**src/rtl/multicycle_control.sv**
```systemverilog
// multicycle_control: multi-cycle MIPS control FSM.
// Steps each instruction through FETCH/DECODE/EXEC/MEM/WB, drives the datapath enables
// from the registered state, waits on a variable-latency memory and traps memory timeouts.
// Optional feature: define MCCTRL_ILLEGAL_TRAP_EN to route illegal instructions through a
// TRAP state and expose the IllegalInstr port; otherwise illegal instructions act as NOP.

module multicycle_control #(
    parameter int unsigned MEM_TIMEOUT = 15,
    parameter int unsigned TO_W        = 4
) (
    input  logic       clk,
    input  logic       reset,
    input  logic [5:0] opcode,
    input  logic [5:0] funct,
    input  logic       Zero,
    input  logic       MemReady,
    output logic       PCWrite,
    output logic       IRWrite,
    output logic       IorD,
    output logic       MemRead,
    output logic       MemWrite,
    output logic       RegWrite,
    output logic       RegDst,
    output logic       MemtoReg,
    output logic       WriDataSel,
    output logic       ALUSrcA,
    output logic [1:0] ALUSrcB,
    output logic [5:0] ALUOp,
    output logic [1:0] PCSrc,
    output logic       InstrDone,
    output logic       MemTimeout
`ifdef MCCTRL_ILLEGAL_TRAP_EN
    ,
    output logic       IllegalInstr
`endif
);

    localparam logic [5:0] AluAdd = 6'b100000;
    localparam logic [5:0] AluSub = 6'b100010;
    localparam logic [5:0] AluXor = 6'b100110;
    localparam logic [5:0] AluNop = 6'b101100;

    localparam logic [TO_W-1:0] TimeoutCnt = TO_W'(MEM_TIMEOUT);

    typedef enum logic [2:0] {
        StIdle,
        StFetch,
        StDecode,
        StExec,
        StMem,
        StWb,
        StError,
        StTrap
    } state_t;

    typedef enum logic [3:0] {
        ClsNop,
        ClsR,
        ClsJr,
        ClsLw,
        ClsSw,
        ClsXori,
        ClsBne,
        ClsJ,
        ClsJal,
        ClsIll
    } cls_t;

    state_t          state_q, state_d;
    cls_t            cls_q, cls_d;
    cls_t            dec_cls;
    logic [5:0]      fn_q, fn_d;
    logic [TO_W-1:0] cnt_q, cnt_d;

    // Classify the instruction currently held in the IR.
    always_comb begin
        dec_cls = ClsIll;
        case (opcode)
            6'b000000: begin
                case (funct)
                    6'b000000:                       dec_cls = ClsNop;
                    6'b100000, 6'b100010, 6'b101010: dec_cls = ClsR;
                    6'b001000:                       dec_cls = ClsJr;
                    default:                         dec_cls = ClsIll;
                endcase
            end
            6'b100011: dec_cls = ClsLw;
            6'b101011: dec_cls = ClsSw;
            6'b001110: dec_cls = ClsXori;
            6'b000101: dec_cls = ClsBne;
            6'b000010: dec_cls = ClsJ;
            6'b000011: dec_cls = ClsJal;
            default:   dec_cls = ClsIll;
        endcase
    end

    // Next-state logic and per-state datapath controls.
    always_comb begin
        state_d    = state_q;
        cls_d      = cls_q;
        fn_d       = fn_q;
        cnt_d      = cnt_q;
        PCWrite    = 1'b0;
        IRWrite    = 1'b0;
        IorD       = 1'b0;
        MemRead    = 1'b0;
        MemWrite   = 1'b0;
        RegWrite   = 1'b0;
        RegDst     = 1'b0;
        MemtoReg   = 1'b0;
        WriDataSel = 1'b0;
        ALUSrcA    = 1'b0;
        ALUSrcB    = 2'b00;
        ALUOp      = AluNop;
        PCSrc      = 2'b00;
        InstrDone  = 1'b0;
        MemTimeout = 1'b0;
`ifdef MCCTRL_ILLEGAL_TRAP_EN
        IllegalInstr = 1'b0;
`endif
        // Outputs stay idle during reset so an abandoned memory write never issues.
        if (!reset) begin
            case (state_q)
                StIdle: state_d = StFetch;
                StFetch: begin
                    MemRead = 1'b1;
                    if (MemReady) begin
                        IRWrite = 1'b1;
                        PCWrite = 1'b1;
                        ALUSrcB = 2'b01;
                        ALUOp   = AluAdd;
                        state_d = StDecode;
                    end else if (cnt_q == TimeoutCnt) begin
                        state_d = StError;
                    end else begin
                        cnt_d = cnt_q + 1'b1;
                    end
                end
                StDecode: begin
                    ALUSrcB = 2'b11;
                    ALUOp   = AluAdd;
                    cls_d   = dec_cls;
                    fn_d    = funct;
                    case (dec_cls)
                        ClsNop: begin
                            InstrDone = 1'b1;
                            state_d   = StFetch;
                        end
                        ClsIll: begin
`ifdef MCCTRL_ILLEGAL_TRAP_EN
                            state_d = StTrap;
`else
                            InstrDone = 1'b1;
                            state_d   = StFetch;
`endif
                        end
                        default: state_d = StExec;
                    endcase
                end
                StExec: begin
                    case (cls_q)
                        ClsR: begin
                            ALUSrcA = 1'b1;
                            ALUOp   = fn_q;
                            state_d = StWb;
                        end
                        ClsLw, ClsSw: begin
                            ALUSrcA = 1'b1;
                            ALUSrcB = 2'b10;
                            ALUOp   = AluAdd;
                            state_d = StMem;
                        end
                        ClsXori: begin
                            ALUSrcA = 1'b1;
                            ALUSrcB = 2'b10;
                            ALUOp   = AluXor;
                            state_d = StWb;
                        end
                        ClsBne: begin
                            ALUSrcA   = 1'b1;
                            ALUOp     = AluSub;
                            PCSrc     = 2'b01;
                            PCWrite   = ~Zero;
                            InstrDone = 1'b1;
                            state_d   = StFetch;
                        end
                        ClsJ: begin
                            PCWrite   = 1'b1;
                            PCSrc     = 2'b10;
                            InstrDone = 1'b1;
                            state_d   = StFetch;
                        end
                        ClsJr: begin
                            PCWrite   = 1'b1;
                            PCSrc     = 2'b11;
                            InstrDone = 1'b1;
                            state_d   = StFetch;
                        end
                        ClsJal: begin
                            PCWrite   = 1'b1;
                            PCSrc     = 2'b10;
                            RegWrite  = 1'b1;
                            InstrDone = 1'b1;
                            state_d   = StFetch;
                        end
                        default: state_d = StFetch;
                    endcase
                end
                StMem: begin
                    // Keep the address computation on the ALU while the access is pending.
                    IorD     = 1'b1;
                    ALUSrcA  = 1'b1;
                    ALUSrcB  = 2'b10;
                    ALUOp    = AluAdd;
                    MemRead  = (cls_q == ClsLw);
                    MemWrite = (cls_q == ClsSw);
                    if (MemReady) begin
                        if (cls_q == ClsLw) begin
                            state_d = StWb;
                        end else begin
                            InstrDone = 1'b1;
                            state_d   = StFetch;
                        end
                    end else if (cnt_q == TimeoutCnt) begin
                        state_d = StError;
                    end else begin
                        cnt_d = cnt_q + 1'b1;
                    end
                end
                StWb: begin
                    RegWrite   = 1'b1;
                    WriDataSel = 1'b1;
                    RegDst     = (cls_q == ClsR);
                    MemtoReg   = (cls_q == ClsLw);
                    InstrDone  = 1'b1;
                    state_d    = StFetch;
                end
                StError: MemTimeout = 1'b1;
`ifdef MCCTRL_ILLEGAL_TRAP_EN
                StTrap: begin
                    IllegalInstr = 1'b1;
                    InstrDone    = 1'b1;
                    state_d      = StFetch;
                end
`endif
                default: state_d = StIdle;
            endcase
            // Every state change starts a fresh wait window.
            if (state_d != state_q) begin
                cnt_d = '0;
            end
        end
    end

    // State, decode latches and wait counter with synchronous reset.
    always_ff @(posedge clk) begin
        if (reset) begin
            state_q <= StIdle;
            cls_q   <= ClsNop;
            fn_q    <= '0;
            cnt_q   <= '0;
        end else begin
            state_q <= state_d;
            cls_q   <= cls_d;
            fn_q    <= fn_d;
            cnt_q   <= cnt_d;
        end
    end

endmodule

```
**config.mk**
```make
export PLATFORM = ihp-sg13g2
export DESIGN_NAME = multicycle_control
export DESIGN_NICKNAME = d
export VERILOG_FILES = /design/src/rtl/multicycle_control.sv
export SDC_FILE = /design/constraint.sdc
export NUM_CORES = 1
export LEC_CHECK = 0
export ABC_AREA = 1
export BUFFER_PORTS_ARGS = -buffer_cell sg13g2_buf_4
export CORE_UTILIZATION = 50
export CTS_CLUSTER_SIZE = 8
export DETAILED_ROUTE_END_ITERATION = 8
export PLACE_DENSITY = 0.75
export SETUP_SLACK_MARGIN = 0.4
export SYNTH_ARGS = -nofsm -noshare
export SYNTH_HDL_FRONTEND = slang
export SYNTH_SLANG_ARGS = --single-unit
export TNS_END_PERCENT = 100
```
**constraint.sdc**
```tcl
create_clock -name clk -period 4.2 [get_ports clk]
set_clock_uncertainty 0.2 [all_clocks]
set_input_delay 0.84 -clock clk [delete_from_list [all_inputs] [get_ports clk]]
set_output_delay 0.84 -clock clk [all_outputs]
set_load 0.05 [all_outputs]
```
==> out/metrics.csv, run 1 <==
metric,value,unit
Routed WL,5613,um
Peak supply drop,2.636,mV
Tapcells,0,
"Clk Latency, worst-skew pair",0.18,ns
"Hold-fix buffers, CTS",0,
Detail Route Antenna Nets,0,
PortBufs,37,
Initial DRC Count,64,
worst r2r src,cls_q[3],
FP Rows,19,
ratio of cells with drive above 1 in the final layout,0.2426,
Worst Reg2Reg Path Length in Cells,9,
setup bufs post-CTS,0,
first-pass detailed-route iteration total,4,
Arrival @ worst endpoint,1.77,ns
GRT overflow,0,
post-synthesis instance total,242,
Setup CP Type,in2out,
Initial Utilization,0.5191,
"setup slack, reg-to-reg",2.65,ns
max-fanout violation count,0,
RePlAce Congestion,0.5510,
drt drc,0,
hold path endpoint,fn_q[3],
cell total after placement,297,
die area,0.01193,mm2
layout net count,320,
Worst-path clk slew,0.04,ns
Syn Area/Cell,11.39,um2
cell area after synthesis,0.002756,mm2
largest net degree at the start of global routing,9,
Crit Path Max Fanout,4,
final worst-path cycle share,0.6683,
P&R area growth vs syn,27.19,%
Num Clock Sinks,17,
Ys Warns,1,
final setup vio count,0,
vias,1589,
Die Span Y,109.2,um
slew margin rel.,0.9031,
sequential area share after synthesis,0.3022,
Setup TNS Final,0,ns
final worst path period need,2.807,ns
Yosys reg bits,17,
Post-CTS Resized,0,
first-pass GRT wire length,9648,um
vias in the first global route,1792,
RR Endpoint,cnt_q[1],
Post-Layout Cell Count,305,
IO Pins,38,
initial antenna violation count,0,
Slew Limit Fails,0,
Startpoint Class,input port,
status,finished clean,
Tot Pwr,0.0003896,W
max_cap viols,0,
H-tree level count,2,
CTS buffer count,5,
Hold Startpoint,fn_q[3],
Least-Margin Pin Slew,0.2431,ns
P per Cell Area,111.1,mW/mm2
RSZ-0062 raised after global routing,false,
WP data required,3.16,ns
CTS tree,done,
final hold vios,0,
hpwl dp,4796,um
clk buf depth,2,
FMAX,356.3,MHz
Die W,109.2,um
n_diodes,0,
clock root buffer,buf_4,
via/cell ratio,5.210,
WL per Instance,18.40,um
Yosys cell types,27,
GRT Util Overall,0.06970,
CP Capture Type,primary output,
final core area utilization,0.6603,
leakage power figure,126.7,nW
Core ar.,0.005309,mm2
Hold Path Class,reg2reg,
Hold Path Stages,2,
worst max-delay path by stage:
stage | start | to | slack (ns) | cells past startpoint
after detailed placement | reset | InstrDone | 1.40 | 10
after global routing | reset | InstrDone | 1.23 | 9
final | reset | InstrDone | 1.39 | 9
after global placement | reset | InstrDone | 1.43 | 10
after CTS | reset | InstrDone | 1.39 | 10
after floorplan | reset | MemtoReg | 1.15 | 4
cells in the mapped netlist:
cell	instances	area share
buf_1	2	0.0053
inv_2	3	0.0079
nor4_1	3	0.012
xnor2_1	4	0.021
nor2b_1	7	0.023
nor2_2	9	0.036
nor2b_2	1	0.0046
nand4_1	2	0.0079
nand2_1	46	0.12
a21o_1	1	0.0046
inv_4	3	0.012
and2_1	3	0.0099
xor2_1	1	0.0053
or2_1	1	0.0033
nor2_1	30	0.079
a21oi_1	14	0.046
dfrbpq_1	17	0.30
nand3_1	16	0.053
o21ai_1	11	0.036
nor3_2	5	0.030
nor3_1	7	0.023
tiehi	1	0.0026
nand2b_1	3	0.0099
nand2_2	11	0.043
a22oi_1	9	0.035
inv_1	31	0.061
buf_4	1	0.0053
sequential cells by signal, indices dropped and copies added, names as in the netlist:
register,flops
state_q,3
cls_q,4
cnt_q,4
fn_q,6
cells by family after synthesis:
kind of cell,Yosys count,synth area share
xor+xnor,5,0.02634
buf+inv,40,0.09152
flops,17,0.3022
simple gates,144,0.4550
other cells,1,0.002634
compound gates,35,0.1223
critical path, stage by stage:
cell	delay (ns)
buf_4	0.06
nor3_1	0.13
inv_1	0.07
nor2_1	0.14
nand4_1	0.16
nand2b_1	0.11
nor2_1	0.05
o21ai_1	0.05
buf_4	0.16
cell usage in the layout, fill, tap and decap left out, types with 11 or more instances in the layout:
| cell | n |
|---|---|
| inv_1 | 34 |
| dfrbpq_1 | 17 |
| tiehi | 17 |
| buf_4 | 42 |
| nand2_1 | 46 |
| nand3_1 | 16 |
| nor2_1 | 30 |
| o21ai_1 | 11 |
| a21oi_1 | 14 |
| nand2_2 | 11 |
report_power, final:
part / total (W) / internal [W] / switching (W)
registers: 0.000232 / 0.000228 / 0.00000487
clock network: 0.0000851 / 0.0000458 / 0.0000392
logic: 0.0000721 / 0.0000275 / 0.0000445
through the flow:
step | instance area [um2] | worst slack, ns | hold slack [ns]
CTS | 3505 | 1.391 | 0.1176
global route | 3505 | 1.232 | 0.1389
finish | 3505 | 1.393 | 0.1097
detailed placement | 3417 | 1.396 | 0.1059
floorplan | 2872 | 1.150 | 0.07127
global placement | 3417 | 1.432 | 0.1038
per-layer routing:
layer	GRT usage	wire [um]	vias up	share of wire
Metal5	0	0	-	0
Metal4	0	83	0	0.015
Metal3	0.1242	2858	13	0.51
Metal2	0.1586	2671	679	0.48
Metal1	-	-	897	-
area by class of cell:
cell class | instances | area (um2)
Sequential cell | 17 | 832.8
Clock buffer | 5 | 72.58
Inverter | 37 | 223.2
Clock inverter | 3 | 16.33
Fill cell | 313 | 1804
Multi-Input combinational cell | 184 | 1664
Tie cell | 17 | 123.4
Timing Repair Buffer | 42 | 573.4
Note: power is estimated with default switching activity, not from simulation.
==> run 2, diff against run 1 <==
--- a/config.mk
+++ b/config.mk
@@ -10,7 +10,7 @@
 export CORE_UTILIZATION = 50
 export CTS_CLUSTER_SIZE = 8
 export DETAILED_ROUTE_END_ITERATION = 8
-export PLACE_DENSITY = 0.75
+export PLACE_DENSITY = 0.78
 export SETUP_SLACK_MARGIN = 0.4
 export SYNTH_ARGS = -nofsm -noshare
 export SYNTH_HDL_FRONTEND = slang
==> constraint.sdc (replaced) <==
create_clock -name clk -period 2.25 [get_ports clk]
set_clock_uncertainty 0.2 [all_clocks]
set_input_delay 0.45 -clock clk [delete_from_list [all_inputs] [get_ports clk]]
set_output_delay 0.45 -clock clk [all_outputs]
set_load 0.05 [all_outputs]
==> out/metrics.csv, run 2 (synthesis gave the netlist of run 1 again) <==
metric,value,unit,change
status,finished clean,,
layout net count,364,,+14%
max reg flops,6,,unchanged
Routed WL,7001,um,+25%
first-pass detailed-route iteration total,4,,unchanged
crit-path cells,"buf_16, nor3_2, inv_2, buf_2, buf_1, buf_1, buf_2, buf_1, a22oi_1, nand2_2, buf_8",,
initial antenna violation count,0,,unchanged
final worst-path cycle share,0.8950,,
via/cell ratio,5.476,,+5.1%
P per Cell Area,184.7,mW/mm2,+66%
die area,0.01193,mm2,unchanged
max-fanout violation count,0,,unchanged
most frequent cells in the layout,"41 x buf_1, 31 x buf_4, 29 x inv_1, 29 x nand2_1, 28 x nand2_2",,
"commonest non-fill, non-tap cell in the layout",buf_1,,
WL per Instance,20.06,um,+9.0%
hold slack final,0.1197,ns,+0.01007 ns
Slowest cell on crit path,a22oi_1,,
Core ar.,0.005309,mm2,unchanged
Largest Register,fn_q,,
Worst-path clk slew,0.04,ns,about the same
Hold Path Stages,2,,unchanged
CP peak stage delay,0.15,ns,about the same
drt drc,0,,unchanged
Least-Margin Pin Slew,0.2221,ns,-0.02101 ns
CP Capture Type,primary output,,
"Hold-fix buffers, CTS",0,,unchanged
hpwl dp,4878,um,+1.7%
dpl ws,0.2721,ns,-1.124 ns
Initial DRC Count,89,,+39%
clk buf depth,2,,unchanged
CTS tree,done,,
final hold vios,0,,unchanged
Peak supply drop,3.835,mV,+45%
max_cap viols,0,,unchanged
Slew Limit Fails,0,,unchanged
FMAX,496.6,MHz,
CTS buffer count,5,,unchanged
RR Endpoint,cnt_q[2],,
IO Pins,38,,unchanged
Post-Layout Cell Count,349,,+14%
Startpoint Class,input port,,
Initial Utilization,0.5191,,unchanged
Crit Path Max Fanout,3,,-1
cell total after placement,297,,unchanged
vias in the first global route,1851,,+3.3%
Worst Reg2Reg Path Length in Cells,10,,+1
hold path endpoint,fn_q[0],,
worst r2r src,state_q[0],,
Tapcells,0,,unchanged
RSZ-0062 raised after global routing,true,,
final core area utilization,0.7922,,+0.1319
Setup CP Type,in2out,,
final worst path period need,2.014,ns,
Setup TNS Final,0,ns,unchanged
PortBufs,37,,unchanged
leakage power figure,104.4,nW,-18%
slew margin rel.,0.9114,,+0.008379
Num Clock Sinks,17,,unchanged
RePlAce Congestion,0.5380,,-2.4%
Arrival @ worst endpoint,1.36,ns,-0.41 ns
clock root buffer,buf_4,,
Die Span Y,109.2,um,unchanged
Hold Path Class,reg2reg,,
"Clk Latency, worst-skew pair",0.19,ns,about the same
largest net degree at the start of global routing,9,,unchanged
n_diodes,0,,unchanged
GRT Util Overall,0.07864,,+0.008939
WP data required,1.60,ns,-1.56 ns
Hold Startpoint,fn_q[0],,
Detail Route Antenna Nets,0,,unchanged
Regs by FF count,"fn_q (6), cls_q (4), cnt_q (4)",,
"Top cell by count, worst path",buf_1,,
vias,1911,,+20%
P&R area growth vs syn,52.60,%,
Die W,109.2,um,unchanged
ratio of cells with drive above 1 in the final layout,0.3639,,+0.1213
final setup vio count,0,,unchanged
FP Rows,19,,unchanged
H-tree level count,2,,unchanged
"setup slack, reg-to-reg",0.67,ns,-1.98 ns
GRT overflow,0,,unchanged
worst setup margin,0.2363,ns,-1.157 ns
first-pass GRT wire length,10770,um,+12%
==> run 2: report_power, final <==
group          internal, W  switching [W]
sequential        0.000426      0.0000101
combinational    0.0000767      0.0000993
clock            0.0000857      0.0000783
total             0.000589       0.000188
==> run 2: per-stage QoR <==
stage | power [W] | area [um2]
after CTS | 0.0007560 | 3939
after floorplan | 0.0005287 | 2968
final | 0.0007767 | 4206
after global routing | 0.0008107 | 4206
after detailed placement | 0.0005751 | 3480
after global placement | 0.0005735 | 3480
==> run 2: worst max-delay path, delay by kind of cell <==
kind / cells / cell delay (ns)
and+or+nand+nor: 2 / 0.20
buffers and inverters: 8 / 0.56
AOI/OAI and AO/OA: 1 / 0.15
==> run 2: routing by layer <==
layer	wire (um)	vias to the layer above	share of wire	global-route usage
Metal5	0	-	0	0
Metal4	434	0	0.062	0.002018
Metal3	3032	83	0.43	0.1206
Metal2	3534	837	0.50	0.2034
Metal1	-	991	-	-
==> run 2: final cells by class <==
cell class / instances / area, um2
tie cells: 17 / 123.4
flip-flops and latches: 17 / 843.7
inverters: 37 / 232.2
fillers: 237 / 1103
multi-input cells: 184 / 1816
clock inverters: 3 / 16.33
clock buffers: 5 / 72.58
repair buffers: 86 / 1101
==> run 2: repair_timing <==
item / in CTS / in global routing
setup buffers: 31 / 13
resized for setup: 24 / 32
setup endpoints to repair: 13 / 17
pin swaps: 11 / 19
hold endpoints to repair: 0 / 0
==> run 2: how the worst max path moves through the flow <==
stage | from | to | slack [ns] | cells after the start
5_1_grt | funct[2] | InstrDone | 0.13 | 11
3_5_place_dp | opcode[5] | InstrDone | 0.27 | 11
3_3_place_gp | opcode[4] | InstrDone | 0.29 | 12
2_1_floorplan | opcode[2] | InstrDone | 0.29 | 9
6_report | reset | ALUOp[3] | 0.24 | 11
4_1_cts | opcode[4] | InstrDone | 0.31 | 11
==> run 3, diff against run 2 <==
--- a/config.mk
+++ b/config.mk
@@ -7,12 +7,11 @@
 export LEC_CHECK = 0
 export ABC_AREA = 1
 export BUFFER_PORTS_ARGS = -buffer_cell sg13g2_buf_4
-export CORE_UTILIZATION = 50
+export CORE_UTILIZATION = 28
 export CTS_CLUSTER_SIZE = 8
 export DETAILED_ROUTE_END_ITERATION = 8
-export PLACE_DENSITY = 0.78
+export PLACE_DENSITY = 0.49
 export SETUP_SLACK_MARGIN = 0.4
 export SYNTH_ARGS = -nofsm -noshare
 export SYNTH_HDL_FRONTEND = slang
 export SYNTH_SLANG_ARGS = --single-unit
-export TNS_END_PERCENT = 100
==> out/metrics.csv, run 3 (synthesis gave the netlist of run 1 again) <==
metric,value,unit,change
Crit path buffers/inverters,2,,-6
first-pass detailed-route iteration total,4,,unchanged
Peak supply drop,1.213,mV,-68%
Startpoint Class,input port,,
Hold Path Class,reg2reg,,
Fill cells,618,,+160%
"Top cell by count, worst path",nor2_1,,
clock root buffer,buf_4,,
FP Rows,25,,+6
max-fanout violation count,0,,unchanged
Regs by FF count,"fn_q (6), cls_q (4), cnt_q (4)",,
FMAX,515.2,MHz,+3.7%
CP peak stage delay,0.15,ns,about the same
RePlAce Congestion,0.4858,,-9.7%
"delay-heaviest family, CP",simple AND/OR/NAND/NOR gates,,
first-pass GRT wire length,10820,um,+0.46%
via/cell ratio,5.091,,-7.0%
Detail Route Antenna Nets,0,,unchanged
CP Capture Type,primary output,,
"Clk Latency, worst-skew pair",0.18,ns,about the same
GRT Util Overall,0.05246,,-0.02618
internal power,0.0005855,W,-0.57%
Metal3 WL,3176,um,+4.7%
drt drc,0,,unchanged
IO Pins,38,,unchanged
Num Clock Sinks,17,,unchanged
Seq pwr share,0.570,,+0.008
PortBufs,37,,unchanged
n_diodes,0,,unchanged
WP data required,1.60,ns,about the same
final hold vios,0,,unchanged
GRT overflow,0,,unchanged
Routed WL,6687,um,-4.5%
final worst-path cycle share,0.8627,,-0.03224
Crit Path Max Fanout,3,,unchanged
vias in the first global route,1843,,-0.43%
most frequent cells in the layout,"37 x nand2_1, 37 x buf_1, 32 x buf_4",,
power share of the combinational group,0.217,,-0.010
initial antenna violation count,0,,unchanged
Arrival @ worst endpoint,1.29,ns,-0.07 ns
Final Cell Area,0.004066,mm2,-3.3%
Setup TNS Final,0,ns,unchanged
Net Sw Power,0.0001786,W,-4.9%
cell total after placement,296,,-0.34%
Core ar.,0.009344,mm2,+76%
Clock power frac,0.212,,about the same
slew margin rel.,0.8788,,-0.03261
H-tree level count,2,,unchanged
Initial DRC Count,81,,-9.0%
Worst-path clk slew,0.04,ns,about the same
Slowest cell on crit path,buf_4,,
Slew Limit Fails,0,,unchanged
"Hold-fix buffers, CTS",0,,unchanged
Switching Share,0.2336,,-0.008140
Initial Utilization,0.2950,,-0.2242
Setup CP Type,in2out,,
leakage power figure,350.3,nW,+240%
die area,0.01801,mm2,+51%
vias,1731,,-9.4%
final setup vio count,0,,unchanged
Metal4 wire len,96,um,-78%
final worst path period need,1.941,ns,-0.07255 ns
Least-Margin Pin Slew,0.3038,ns,+0.08178 ns
status,finished clean,,
placed inst area,0.003473,mm2,-0.21%
Largest Register,fn_q,,
WL Metal2,3415,um,-3.4%
Tapcells,0,,unchanged
hpwl dp,5308,um,+8.8%
P per Cell Area,188.0,mW/mm2,+1.8%
largest net degree at the start of global routing,9,,unchanged
CTS tree,done,,
max reg flops,6,,unchanged
WL per Instance,19.67,um,-2.0%
crit-path cells,"buf_4, nor2_1, nand2_1, nor2b_2, nor2_1, nor2_1, nand2_1, nand3_1, nand2_2, o21ai_1, buf_4",,
CTS buffer count,5,,unchanged
ratio of cells with drive above 1 in the final layout,0.3265,,-0.03743
layout net count,355,,-2.5%
Die Span Y,134.2,um,+23%
RSZ-0062 raised after global routing,true,,
Tot Pwr,0.0007644,W,-1.6%
clk buf depth,2,,unchanged
P&R area growth vs syn,47.53,%,
max_cap viols,0,,unchanged
Die W,134.2,um,+23%
Post-Layout Cell Count,340,,-2.6%
[run 3: power by group through the flow]
stage / clock, W / combinational, W / sequential (W)
after global placement: 0 / 0.000138 / 0.000439
after CTS: 0.000168 / 0.000157 / 0.000436
final: 0.000162 / 0.000166 / 0.000436
after detailed placement: 0 / 0.000138 / 0.000439
after global routing: 0.000182 / 0.000182 / 0.000437
after floorplan: 0 / 0.0000922 / 0.000436
[run 3: cell type report]
cell class	count	area, um2	share of cell area
repair buffers	77	1003	0.2468
inverters	37	237.7	0.05846
clock inverters	3	16.33	0.004016
tie cells	17	123.4	0.03034
flip-flops and latches	17	843.7	0.2075
multi-input cells	184	1769	0.4351
clock buffers	5	72.58	0.01785
[run 3: routing by layer]
metal	vias to the layer above	share of wire	GRT usage
Metal1	974	-	-
Metal4	0	0.014	0
Metal3	18	0.47	0.08801
Metal2	739	0.51	0.1259
Metal5	-	0	0
[run 3: what timing repair did]
action                     CTS  global route
cloned                       0             0
resized for setup           23            17
setup buffers               28             8
setup endpoints to repair   13            12
pin swaps                   15            14
[run 3: final timing paths]
| kind | from | to | slack [ns] | depth (start not counted) |
|---|---|---|---|---|
| setup reg to reg | state_q[1] | cnt_q[1] | 0.70 | 10 |
| setup / recovery | funct[2] | InstrDone | 0.31 | 11 |
| hold / removal | fn_q[0] | fn_q[0] | 0.12 | 2 |
| hold reg to reg | fn_q[0] | fn_q[0] | 0.12 | 2 |
[run 3: through the flow]
stage	hold WS, ns	setup slack, ns	util
finish	0.1213	0.3088	0.4351
global route	0.1392	0.2061	0.4351
CTS	0.1289	0.2757	0.4210
detailed placement	0.1178	0.2579	0.3717
global placement	0.09655	0.2199	0.3717
floorplan	0.07076	0.2923	-
[run 3: worst register-to-register path: cells and delay by family (launching register included)]
kind	cells	stage delay [ns]
AOI/OAI and AO/OA	1	0.14
buffers and inverters	1	0.09
DFF	1	0.22
xor gates and xnor gates	1	0.08
and+or+nand+nor	7	0.69
